### config.mk
export PLATFORM = asap7
export DESIGN_NAME = spi_master
export DESIGN_NICKNAME = d
export VERILOG_FILES = /design/src/rtl/spi_master.sv
export SDC_FILE = /design/constraint.sdc
export NUM_CORES = 1
export LEC_CHECK = 0
export BUFFER_PORTS_ARGS = -buffer_cell BUFx2_ASAP7_75t_R
export CAP_MARGIN = 20
export CELL_PAD_IN_SITES_DETAIL_PLACEMENT = 0
export CELL_PAD_IN_SITES_GLOBAL_PLACEMENT = 1
export CORE_ASPECT_RATIO = 1.4
export CORE_MARGIN = 2.5
export CORE_UTILIZATION = 30
export CORNER = WC
export CTS_CLUSTER_DIAMETER = 8
export DETAILED_ROUTE_END_ITERATION = 12
export PLACE_DENSITY_LB_ADDON = 0.1
export SYNTH_ARGS = -nofsm -noshare
export SYNTH_HDL_FRONTEND = slang
export SYNTH_SLANG_ARGS = --single-unit
### constraint.sdc
# times in ps, capacitances in fF
create_clock -name clk -period 410 [get_ports clk]
set_clock_uncertainty 10 [all_clocks]
set_input_delay 0 -clock clk [delete_from_list [all_inputs] [get_ports clk]]
set_output_delay 0 -clock clk [all_outputs]
set_load 0.5 [all_outputs]
### src/rtl/spi_master.sv
// SPI-style command master: sends an 11-bit command frame MSB first and,
// for the read command, waits a turnaround gap and then shifts in one byte
// from MISO. Every output is a flop, updated in the same block as the state.
//
// Handshake: start is a request-only strobe and is looked at only in IDLE.
// While busy=1 both start and tx_frame are ignored. A transfer always ends
// with exactly one done pulse, shown in the END cycle. rd_valid pulses in
// that same cycle only when all 8 read bits were captured.
module spi_master #(
  parameter int       TURNAROUND = 2,
  parameter logic [2:0] RD_CMD   = 3'b111
) (
  input  logic        clk,
  input  logic        rst_n,
  input  logic        start,
  input  logic        abort,
  input  logic [10:0] tx_frame,
  output logic        busy,
  output logic        done,
  output logic [7:0]  rd_data,
  output logic        rd_valid,
  output logic        SS_n,
  output logic        MOSI,
  input  logic        MISO,
  output logic [2:0]  state_dbg
);

  typedef enum logic [2:0] {
    IDLE  = 3'd0,
    LEAD  = 3'd1,
    SHIFT = 3'd2,
    WAIT  = 3'd3,
    RECV  = 3'd4,
    END   = 3'd5
  } state_t;

  // Last value of the wait counter before moving on to RECV.
  localparam logic [3:0] WAIT_LAST = (TURNAROUND == 0) ? 4'd0 : 4'(TURNAROUND - 1);

  state_t      state;
  logic [10:0] sh;
  logic        is_rd;
  logic [3:0]  bit_cnt;
  logic [3:0]  wait_cnt;

  assign state_dbg = state;

  // Transfer sequencer with registered outputs. The shift register sends
  // the frame out of bit 10 and is then reused to collect the MISO bits.
  always_ff @(posedge clk or negedge rst_n) begin
    if (!rst_n) begin
      state    <= IDLE;
      sh       <= '0;
      is_rd    <= 1'b0;
      bit_cnt  <= '0;
      wait_cnt <= '0;
      busy     <= 1'b0;
      done     <= 1'b0;
      rd_valid <= 1'b0;
      rd_data  <= 8'h00;
      SS_n     <= 1'b1;
      MOSI     <= 1'b0;
    end else begin
      done     <= 1'b0;
      rd_valid <= 1'b0;
      if (abort && (state == LEAD || state == SHIFT || state == WAIT || state == RECV)) begin
        // Cancel: close the frame, keep rd_data, no rd_valid.
        state    <= END;
        SS_n     <= 1'b1;
        MOSI     <= 1'b0;
        done     <= 1'b1;
        bit_cnt  <= '0;
        wait_cnt <= '0;
      end else begin
        case (state)
          IDLE: begin
            if (start) begin
              sh    <= tx_frame;
              is_rd <= (tx_frame[10:8] == RD_CMD);
              state <= LEAD;
              busy  <= 1'b1;
              SS_n  <= 1'b0;
              MOSI  <= 1'b0;
            end
          end
          LEAD: begin
            state   <= SHIFT;
            MOSI    <= sh[10];
            sh      <= {sh[9:0], 1'b0};
            bit_cnt <= '0;
          end
          SHIFT: begin
            if (bit_cnt == 4'd10) begin
              bit_cnt <= '0;
              MOSI    <= 1'b0;
              if (!is_rd) begin
                state <= END;
                SS_n  <= 1'b1;
                done  <= 1'b1;
              end else if (TURNAROUND == 0) begin
                state <= RECV;
              end else begin
                state <= WAIT;
              end
            end else begin
              bit_cnt <= bit_cnt + 4'd1;
              MOSI    <= sh[10];
              sh      <= {sh[9:0], 1'b0};
            end
          end
          WAIT: begin
            if (wait_cnt == WAIT_LAST) begin
              wait_cnt <= '0;
              state    <= RECV;
            end else begin
              wait_cnt <= wait_cnt + 4'd1;
            end
          end
          RECV: begin
            sh <= {sh[9:0], MISO};
            if (bit_cnt == 4'd7) begin
              bit_cnt  <= '0;
              rd_data  <= {sh[6:0], MISO};
              rd_valid <= 1'b1;
              done     <= 1'b1;
              SS_n     <= 1'b1;
              state    <= END;
            end else begin
              bit_cnt <= bit_cnt + 4'd1;
            end
          end
          END: begin
            state <= IDLE;
            busy  <= 1'b0;
            SS_n  <= 1'b1;
            MOSI  <= 1'b0;
          end
          default: begin
            state <= IDLE;
            busy  <= 1'b0;
            SS_n  <= 1'b1;
            MOSI  <= 1'b0;
          end
        endcase
      end
    end
  end

endmodule

# Word level (Yosys, flattened, before mapping)
# Index checks and enable logic that the tools add are counted.
dict set report totals {
  register_bits 36
  inputBits 16
  out_inout_bits 16
  word_cells 85
}
dict set report op_classes {
  n_addsub 2
  n_eq_ne 17
  muxes 35
  bitwise_logic 2
  n_reduce_logical 18
}
# op n
set ops {}
lappend ops {{case mux 11 bit (4 select lines)} 1}
lappend ops {{two-way mux 4 bit} 6}
lappend ops {{two-way mux 11 bit} 2}
lappend ops {{two-way mux 3 bit} 6}
lappend ops {{case mux 3 bit (5 select lines)} 1}
lappend ops {{two-way mux 1 bit} 14}
lappend ops {{case mux 4 bit (3 select lines)} 1}
lappend ops {{!= test 3 x 1 -> 1 bit, second input constant} 3}
lappend ops {{AND reduction 3 bit} 3}
lappend ops {{adder 4 x 1 -> 4 bit, second input constant} 2}
lappend ops {{case mux 1 bit (4 select lines)} 2}
lappend ops {{AND reduction 4 bit} 2}
lappend ops {{nonzero test 4 bit} 2}
lappend ops {{== test 3 x 2 -> 1 bit, second input constant} 2}
lappend ops {{== test 3 bit, second input constant} 2}
lappend ops {{AND reduction 5 bit} 1}
lappend ops {{== test 4 x 1 -> 1 bit, second input constant} 1}
lappend ops {{== test 4 x 3 -> 1 bit, second input constant} 1}
lappend ops {{== test 4 bit, second input constant} 1}
lappend ops {{!= test 2 x 1 -> 1 bit, second input constant} 2}
lappend ops {{!= test 2 bit, second input constant} 2}
lappend ops {{case mux 1 bit (2 select lines)} 2}
lappend ops {{OR reduction 2 bit} 2}
lappend ops {{OR reduction 4 bit} 1}
lappend ops {{other kinds (9)} 12}

# Longest topological paths before layout
# Gate-level depths: netlist (run 1).
dict set report depth {
  depth_word 7
  depth_mapped 7
  depth_no_buf 5
}

# Least setup slack after synthesis (run 1)
# No wires, ideal clock.
dict set report synth_path {
  path_kind {register to register}
  start {register state[1], in the netlist state_dbg[1]}
  end {register wait_cnt[3]}
  setup_ps 33.3
  arrival_ps 380.5
  t_required_ps 366.7
  slack_ps -13.8
  stages_incl_launch_ff 6
  n_path_buf 1
  period_less_slack_ps 423.8
  path_cell_list {DFFASRHQNx1 -> BUFx6f -> OR3x1 -> OR4x1 -> XOR2x2 -> AND2x4}
}
dict set report synth_between {
  elab_chain_cells 6
  elab_cells_between_ends 10
  cone_classes {4 x eq/ne; 1 x mux; 5 x reduce/logical}
}
# element line_no
set synth_lines {}
lappend synth_lines {{from (decl)} 40} ;# state_t state;
lappend synth_lines {{from (signal assigned)} 52} ;# state <= IDLE;
lappend synth_lines {{from (signal assigned)} 68} ;# state <= END;
lappend synth_lines {{from (signal assigned)} 80} ;# state <= LEAD;
lappend synth_lines {{== test 3 x 1 -> 1 bit or == test 3 x 2 -> 1 bit (tied branches)} 66} ;# if (abort && (state == LEAD || state == SHIFT || state == WAIT || state == RECV)) begin
lappend synth_lines {{logical OR 1 bit (3 in series)} 66}
lappend synth_lines {{logical AND 1 bit} 66}
lappend synth_lines {{two-way mux 4 bit or nonzero test 2 bit (tied branches)} --}
lappend synth_lines {{to (signal assigned)} 116} ;# wait_cnt <= wait_cnt + 4'd1;
lappend synth_lines {{to (decl)} 44} ;# logic [3:0] wait_cnt;
# Several ways; a longest one is shown, not always the timed one.
# A chain may end at the register's enable or synchronous reset.

# Worst setup path after layout (run 1)
dict set report layout_path {
  start {register bit_cnt[1]}
  end {register SS_n}
}
dict set report layout_between {
  elab_chain_cells 3
  elab_cells_between_ends 5
  cone_classes {4 x eq/ne; 1 x reduce/logical}
}
# element line_no
set layout_lines {}
lappend layout_lines {{from (decl)} 43} ;# logic [3:0] bit_cnt;
lappend layout_lines {{from (signal assigned)} 106} ;# bit_cnt <= bit_cnt + 4'd1;
lappend layout_lines {{from (signal assigned)} 129} ;# bit_cnt <= bit_cnt + 4'd1;
lappend layout_lines {{== test 4 x 3 -> 1 bit or == test 4 bit (tied branches)} {121, 93}}
lappend layout_lines {{!= test 3 x 1 -> 1 bit (no line)} --}
lappend layout_lines {{AND reduction 5 bit (no line) *} --}
lappend layout_lines {{to (signal assigned)} 126} ;# SS_n <= 1'b1;
lappend layout_lines {{to (signal assigned)} 135} ;# SS_n <= 1'b1;
lappend layout_lines {{to (signal assigned)} 141} ;# SS_n <= 1'b1;
lappend layout_lines {{to (decl)} 22} ;# output logic SS_n,
# Every way passes the cells marked *; elsewhere a longest branch is shown, timed or not.

==> results.json, run 1 <==
{
  "power_mw": 0.458,
  "cp-end-kind": "flop",
  "place_area_um2": 37.7,
  "area_delta_synth_final_pct": 34.4,
  "setup_viol": 0,
  "cts-root-buf": "BUFx4",
  "grt_max_degree": 29,
  "rows": 43,
  "die_w_um": 13.5,
  "setup_ws_ps": 4.05,
  "cts.path.max_buffers": 2,
  "outcome": "complete, no violations",
  "yosysTopAreaCell": "DFFASRHQNx1",
  "hpwl_um": 528,
  "fmax_mhz": 2460,
  "ys_async_sr_fraction_pct": 100,
  "start_util_pct": 31.1,
  "peakVddDrop_v": 0.00329,
  "synth_cell_type_count": 35,
  "worstPathArrival_ps": 449,
  "die_y_um": 17.0,
  "rsz0062_at_grt": "yes",
  "synth_common_cells": "36 x DFFASRHQNx1, 34 x INVx1, 30 x AO21x1, 25 x OA21x2, 20 x AND3x1",
  "coreArea_um2": 98.4,
  "fin_crit_sh_pct": 99.0,
  "place_ws_ps": 4.08,
  "first_global_vias": 2229,
  "cts_inserted_buffers": 5,
  "holdWs_ps": 3.02,
  "synthCells": 229,
  "pwr_density_cell_nw_per_um2": 11100,
  "nets": 359,
  "p_leak_nw": 406,
  "relSlewSlack_pct": 40.8,
  "cts_htree_levels": 2,
  "synth.area.top_cells": "DFFASRHQNx1 45%, AO21x1 8.6%, OA21x2 8.3%, AND3x1 5.7%, INVx1 4.9%",
  "yosys.cell_count.top_type": "DFFASRHQNx1",
  "die_area_um2": 229,
  "firstDrtPassIters": 3,
  "drv_slew": 0,
  "top_layer": "M5",
  "ys_seq_area_share_pct": 44.6,
  "gr-total-overflow": 0,
  "drtIter0Drc": 54,
  "via_per_inst": 5.42,
  "hold_violations": 0,
  "routed_wl_um": 713,
  "cp.required_ps": 453,
  "ys_dominant_reg_cell": "DFFASRHQNx1",
  "drcViolationCount": 0,
  "num_vias": 2329,
  "avgSynthCellArea_um2": 0.134,
  "grtUsageTotal_pct": 3.86,
  "gp_congestion": 0.513,
  "layout-drive-gt1-share_pct": 44.2,
  "cts_sinks": 36,
  "diodes": 0,
  "ys_ff_latch": 36,
  "syn_area_um2": 30.6,
  "wl_m3_um": 358,
  "tightest_slew_ps": 190,
  "hp-class": "input port to flop",
  "path_clk_slew_ps": 34,
  "drtAntennaViolNets": 0,
  "path_max_fanout": 5,
  "cts_tree": "done",
  "fin_crit_ps": 406,
  "m2_length_um": 279,
  "synth_top_area_share_pct": 44.6,
  "maxCapViolCount": 0,
  "insertion_delay_ps": 80,
  "r2r_setup_slack_ps": 4,
  "critical_path_class": "flop to flop",
  "detail_route.wl_per_cell_um": 1.66,
  "synth_warnings": 1,
  "num_io_pins": 32,
  "portBuffers": 31,
  "route.m4.wl_um": 49,
  "cp-start-kind": "flop",
  "grt_pass1_wl_um": 1120,
  "design_area_um2": 41.1
}
logic make-up after synthesis:
| logic type | Yosys count | synth area share, % |
|---|---|---|
| flops | 36 | 44.6 |
| xor+xnor | 2 | 1.05 |
| compound gates | 70 | 23.2 |
| buf+inv | 53 | 10.3 |
| other cells | 1 | 0.143 |
| simple gates | 67 | 20.6 |
cells in the final DEF, fill, tap and decap left out, types with 12 or more instances in the layout:
cell,n
BUFx2,77
DFFASRHQNx1,36
TIEHIx1,36
INVx1,34
AO21x1,30
OA21x2,25
AND3x1,20
NAND2x1,12
report_power, final:
| part | total, mW | internal (mW) | switching (mW) |
|---|---|---|---|
| Clock | 0.0557 | 0.0278 | 0.0278 |
| Sequential | 0.121 | 0.110 | 0.0115 |
| Combinational | 0.281 | 0.146 | 0.135 |
| Total | 0.458 | 0.284 | 0.174 |
critical path, stage by stage, from the launching register on:
cell and delay [ps]:
DFFASRHQNx1 123, OR4x1 76, BUFx6f 34, AOI221x1 52
OA21x2 48, OA33x2 34
timing repair:
action	in CTS	in global routing
hold buffers	27	0
setup buffers	0	4
hold endpoints to repair	46	0
endpoints found under the setup margin	0	20
gates resized for setup	0	4
sequential cells by signal, indices dropped and copies added (netlist names):
| name | cells |
|---|---|
| wait_cnt | 4 |
| done | 1 |
| rd_data | 8 |
| SS_n | 1 |
| busy | 1 |
| is_rd | 1 |
| bit_cnt | 4 |
| sh | 11 |
| state_dbg | 3 |
| rd_valid | 1 |
| MOSI | 1 |
worst paths after layout:
path	startpoint	endpoint	depth (start not counted)
min in group asynchronous	rst_n	SS_n	6
max reg2reg	bit_cnt[1]	SS_n	5
max in group asynchronous	rst_n	wait_cnt[1]	6
min reg2reg	rd_data[6]	rd_data[6]	2
min	abort	rd_valid	5
max	bit_cnt[1]	SS_n	5
metrics by stage:
step | TNS, ps | utilization, % | std cells
floorplan | -12.9 | - | 264
global placement | -1.04 | 38.3 | 391
detailed placement | 0 | 38.3 | 391
CTS | 0 | 41.2 | 426
global route | -32.9 | 41.8 | 430
finish | 0 | 41.8 | 430
layout make-up:
class                      instances  area, um2
tap                               86       2.51
sequential                        36       13.6
clock buffer                       7      0.787
clock inverter                     1     0.0729
multi-input combinational        139       14.0
timing repair buffer              84       6.65
fill                             558       57.3
tie                               36       1.57
inverter                          41       1.90
routing by layer:
metal  track usage, %  up-vias
M1                  -      951
M2               7.69     1287
M3               8.04       71
M4               1.71       20
M5               1.32        0
M6                  0        0
M7                  0        -
(Power assumes the default switching activity.)
==> run 2, diff against run 1 <==
--- a/config.mk
+++ b/config.mk
@@ -5,7 +5,7 @@
 export SDC_FILE = /design/constraint.sdc
 export NUM_CORES = 1
 export LEC_CHECK = 0
-export BUFFER_PORTS_ARGS = -buffer_cell BUFx2_ASAP7_75t_R
+export BUFFER_PORTS_ARGS = -buffer_cell BUFx3_ASAP7_75t_R
 export CAP_MARGIN = 20
 export CELL_PAD_IN_SITES_DETAIL_PLACEMENT = 0
 export CELL_PAD_IN_SITES_GLOBAL_PLACEMENT = 1
==> run 2 against run 1 <==
Compared with the run above: the flow now finishes with violations (hold timing); combinational power grew 5%; clock-buffer cell count down 1; sequential cell count did not move; core utilization is 0.47 points higher; first-iteration DRC count grew 17%; die area did not move; register-to-register slack better by 4 ps; sequential share of layout area is 0.37 points lower; via count is 2.7% higher; power up 3.3%; highest routed layer unchanged.
==> results.json, run 2 (synthesis gave the netlist of run 1 again) <==
{
  "p_sw_mw": 0.179,
  "drv_slew": 0,
  "slowest_delay_ps": 104,
  "hp-class": "input port to async pin",
  "num_vias": 2393,
  "drcViolationCount": 0,
  "place_ws_ps": 6.46,
  "mostFrequentLayoutCell": "BUFx3",
  "reg2reg_depth": 6,
  "cp-end-kind": "flop",
  "die_w_um": 13.5,
  "start_util_pct": 31.1,
  "portBuffers": 31,
  "die_area_um2": 229,
  "crit_start": "bit_cnt[0]",
  "nets": 357,
  "routed_wl_um": 719,
  "gr-total-overflow": 0,
  "hpwl_um": 528,
  "cts.path.max_buffers": 2,
  "route.m4.wl_um": 56,
  "cts-root-buf": "BUFx4",
  "fin_crit_ps": 402,
  "cp-start-kind": "flop",
  "p_leak_nw": 427,
  "m2_length_um": 278,
  "top_regs": "sh x11, rd_data x8",
  "r2r-end": "done",
  "holdWs_ps": -1.58,
  "cts_htree_levels": 2,
  "detail_route.wl_per_cell_um": 1.68,
  "grt_max_degree": 37,
  "path_delay_family": "simple AND/OR/NAND/NOR gates",
  "crit_buf_inv": 3,
  "wl_m3_um": 358,
  "insertion_delay_ps": 81,
  "violations": "hold timing",
  "setup_ws_ps": 8.04,
  "design_area_um2": 41.6,
  "rsz0062_at_grt": "yes",
  "cp.required_ps": 456,
  "grtUsageTotal_pct": 3.86,
  "tns_ps": 0,
  "seqPwrFrac_pct": 25.6,
  "largest_reg_flops": 11,
  "fmax_mhz": 2490,
  "via_per_inst": 5.59,
  "cts_sinks": 36,
  "maxCapViolCount": 0,
  "num_io_pins": 32,
  "n_fill_cell": 543,
  "layout-drive-gt1-share_pct": 43.6,
  "cts_inserted_buffers": 5,
  "path_cells": "INVx2 -> OR4x1 -> BUFx3 -> OR4x1 -> OA211x2 -> INVx2",
  "critical_path_class": "flop to flop",
  "hold_violations": 3,
  "top_register": "sh",
  "cp_slowest_cell": "DFFASRHQNx1",
  "rows": 43,
  "diodes": 0,
  "die_y_um": 17.0,
  "top_layer": "M5",
  "worstPathArrival_ps": 448,
  "area_delta_synth_final_pct": 35.9,
  "pwr_density_cell_nw_per_um2": 11400,
  "setup_viol": 0,
  "relSlewSlack_pct": 23.1,
  "drtIter0Drc": 63,
  "fin_crit_sh_pct": 98.0,
  "place_area_um2": 38.0,
  "coreArea_um2": 98.4,
  "final_cell_mix": "40 x BUFx3, 36 x DFFASRHQNx1, 36 x TIEHIx1",
  "outcome": "finished, violations left",
  "gp_congestion": 0.508,
  "path_max_fanout": 4,
  "tightest_slew_ps": 246,
  "first_global_vias": 2260,
  "cts_tree": "done",
  "path_clk_slew_ps": 35,
  "r2r-start": "bit_cnt[0]",
  "power.internal_mw": 0.294,
  "r2r_setup_slack_ps": 8,
  "firstDrtPassIters": 4,
  "drtAntennaViolNets": 0,
  "peakVddDrop_v": 0.00311,
  "grt_pass1_wl_um": 1130,
  "clkPwrFrac_pct": 11.9,
  "p_sw_share_pct": 37.8,
  "p_comb_share_pct": 62.6
}
[run 2: per-layer routing]
layer / track usage (%) / vias up
M1: - / 949
M4: 1.79 / 23
M6: 0 / 0
M5: 1.51 / 0
M2: 7.79 / 1340
M3: 7.74 / 81
M7: 0 / -
[run 2: worst max-delay path by stage]
stage	end	slack [ps]	depth (start not counted)
2_1_floorplan	wait_cnt[3]	-8	5
3_3_place_gp	sh[4]	4	6
3_5_place_dp	sh[4]	6	6
4_1_cts	sh[0]	0.6	5
5_1_grt	sh[0]	-4	5
6_report	done	8	6
[run 2: layout make-up]
cell class / instances / area [um2] / area share (%)
inverter: 41 / 1.91 / 4.59
clock buffer: 6 / 0.714 / 1.72
timing repair buffer: 81 / 7.07 / 17.0
tap: 86 / 2.51 / 6.03
sequential: 36 / 13.6 / 32.8
tie: 36 / 1.57 / 3.79
clock inverter: 2 / 0.160 / 0.386
multi-input combinational: 140 / 14.0 / 33.7
[run 2: repair_timing]
| action | in CTS | in global routing |
|---|---|---|
| gates resized for setup | 2 | 9 |
| hold endpoints to repair | 60 | 0 |
| endpoints found under the setup margin | 1 | 25 |
| setup buffers | 0 | 7 |
| pin swaps | 0 | 9 |
| cloned | 0 | 1 |
| hold buffers | 23 | 0 |
[run 2: power by group through the flow]
stage	registers [mW]	clock network (mW)	logic, mW
6_report	0.121	0.0563	0.296
5_1_grt	0.123	0.0609	0.312
4_1_cts	0.121	0.0578	0.283
3_5_place_dp	0.123	0	0.275
3_3_place_gp	0.123	0	0.276
2_1_floorplan	0.125	0	0.224
[run 2: stage by stage]
stage | total power [mW] | util (%) | hold WS, ps | cells
2_1_floorplan | 0.349 | - | -52.8 | 264
3_3_place_gp | 0.399 | 38.6 | 28.2 | 389
3_5_place_dp | 0.399 | 38.6 | 27.9 | 389
4_1_cts | 0.463 | 41.3 | 1.22 | 420
5_1_grt | 0.496 | 42.3 | 5.26 | 428
6_report | 0.473 | 42.3 | -1.58 | 428
[run 2: tightest hold or removal path, stage by stage]
cell	delay, ps
BUFx2	19
BUFx3	21
BUFx2	107
==> run 3, diff against run 2 <==
--- a/config.mk
+++ b/config.mk
@@ -16,6 +16,7 @@
 export CTS_CLUSTER_DIAMETER = 8
 export DETAILED_ROUTE_END_ITERATION = 12
 export PLACE_DENSITY_LB_ADDON = 0.1
+export RECOVER_POWER = 100
 export SYNTH_ARGS = -nofsm -noshare
 export SYNTH_HDL_FRONTEND = slang
 export SYNTH_SLANG_ARGS = --single-unit
==> run 3 against run 2 <==
Compared with the run above: the flow now finishes without violations; wire length up 0.14%; clock-buffer cell count unchanged; design area down 0.49%; critical path depth unchanged; largest cell class unchanged; register-to-register slack about the same; first-iteration DRC count unchanged; power down 0.42%; cell count unchanged; die area unchanged; combinational power about the same; hold slack better by 1.8 ps; critical endpoint unchanged; via count unchanged.
==> results.json, run 3 (synthesis gave the netlist of run 1 again) <==
{
  "num_io_pins": 32,
  "pwr_density_cell_nw_per_um2": 11400,
  "firstDrtPassIters": 4,
  "cp-end-kind": "flop",
  "fin_crit_ps": 402,
  "cts-root-buf": "BUFx4",
  "hp-class": "input port to async pin",
  "tns_ps": 0,
  "die_w_um": 13.5,
  "reg2reg_depth": 6,
  "drv_slew": 0,
  "cp.required_ps": 456,
  "seq_area_um2": 13.6,
  "detail_route.wl_per_cell_um": 1.68,
  "tightest_slew_ps": 246,
  "hpwl_um": 528,
  "gp_congestion": 0.508,
  "final_cell_mix": "47 x BUFx2, 36 x DFFASRHQNx1, 36 x TIEHIx1",
  "drcViolationCount": 0,
  "peakVddDrop_v": 0.00310,
  "largest_reg_flops": 11,
  "outcome": "complete, no violations",
  "post-route-util_pct": 42.1,
  "path_max_fanout": 4,
  "grt_pass1_wl_um": 1130,
  "fin_crit_sh_pct": 98.0,
  "nets": 357,
  "path_clk_slew_ps": 35,
  "drtAntennaViolNets": 0,
  "cts_inserted_buffers": 5,
  "cp-start-kind": "flop",
  "drtIter0Drc": 63,
  "place_inst": 389,
  "start_util_pct": 31.1,
  "maxCapViolCount": 0,
  "setup_viol": 0,
  "worstPathArrival_ps": 448,
  "critical_path_class": "flop to flop",
  "hold_violations": 0,
  "top_regs": "sh x11, rd_data x8",
  "diodes": 0,
  "num_vias": 2393,
  "multiInputGateArea_um2": 14.0,
  "grt_max_degree": 37,
  "fmax_mhz": 2490,
  "rsz0062_at_grt": "yes",
  "routed_wl_um": 720,
  "mostFrequentLayoutCell": "BUFx2",
  "first_global_vias": 2260,
  "p_leak_nw": 419,
  "portBuffers": 31,
  "area_delta_synth_final_pct": 35.3,
  "rows": 43,
  "cts_sinks": 36,
  "holdWs_ps": 0.210,
  "cts_htree_levels": 2,
  "n_fill_cell": 553,
  "gr-total-overflow": 0,
  "design_area_um2": 41.4,
  "cts.path.max_buffers": 2,
  "layout-drive-gt1-share_pct": 43.6,
  "layout.cells.non_filler": 428,
  "top_register": "sh",
  "die_area_um2": 229,
  "die_y_um": 17.0,
  "grtUsageTotal_pct": 3.86,
  "cts_tree": "done",
  "place_area_um2": 38.0,
  "via_per_inst": 5.59,
  "r2r_setup_slack_ps": 8,
  "relSlewSlack_pct": 23.1,
  "coreArea_um2": 98.4,
  "r2r-end": "done",
  "r2r-start": "bit_cnt[0]",
  "insertion_delay_ps": 81
}
==> run 3: worst max-delay path by stage <==
stage,start,to,cells after the start
6_report,bit_cnt[0],done,6
5_1_grt,state_dbg[1],sh[0],5
4_1_cts,bit_cnt[2],sh[0],5
3_5_place_dp,state_dbg[0],sh[4],6
3_3_place_gp,state_dbg[0],sh[4],6
2_1_floorplan,state_dbg[1],wait_cnt[3],5
==> run 3: timing repair <==
item                                    4_1_cts  5_1_grt
cloned                                        0        1
hold endpoints to repair                     60        0
resized for setup                             2        9
setup buffers                                 0        7
pin swaps                                     0        9
hold buffers                                 23        0
endpoints found under the setup margin        1       25
==> run 3: per-stage QoR <==
step,power [mW],setup WS (ps)
2_1_floorplan,0.349,-7.72
3_3_place_gp,0.399,4.06
3_5_place_dp,0.399,6.46
4_1_cts,0.463,0.553
5_1_grt,0.494,-4.12
6_report,0.472,8.04
==> run 3: layout make-up <==
class,instances,share of cell area [%]
multi-input cells,140,33.9
flip-flops and latches,36,33.0
repair buffers,81,16.6
well taps,86,6.06
inverters,41,4.61
tie cells,36,3.80
clock buffers,6,1.73
clock inverters,2,0.387
==> run 3: worst max-delay path, stage by stage (launching register included) <==
cell	delay [ps]
DFFASRHQNx1	104
INVx2	22
OR4x1	76
BUFx3	39
OR4x1	58
OA211x2	57
INVx2	12
==> run 3: where the power goes <==
| group | total [mW] | switching [mW] | internal (mW) |
|---|---|---|---|
| combinational | 0.294 | 0.138 | 0.156 |
| sequential | 0.121 | 0.0113 | 0.110 |
| clock | 0.0563 | 0.0293 | 0.0270 |
==> run 3: layer usage <==
metal / GRT usage (%) / routed length [um] / part of all wire, % / vias up
M7: 0 / 0 / 0 / -
M6: 0 / 0 / 0 / 0
M5: 1.51 / 24 / 3.3 / 0
M4: 1.79 / 56 / 7.8 / 23
M3: 7.74 / 359 / 50 / 81
M2: 7.79 / 279 / 39 / 1340
M1: - / - / - / 949
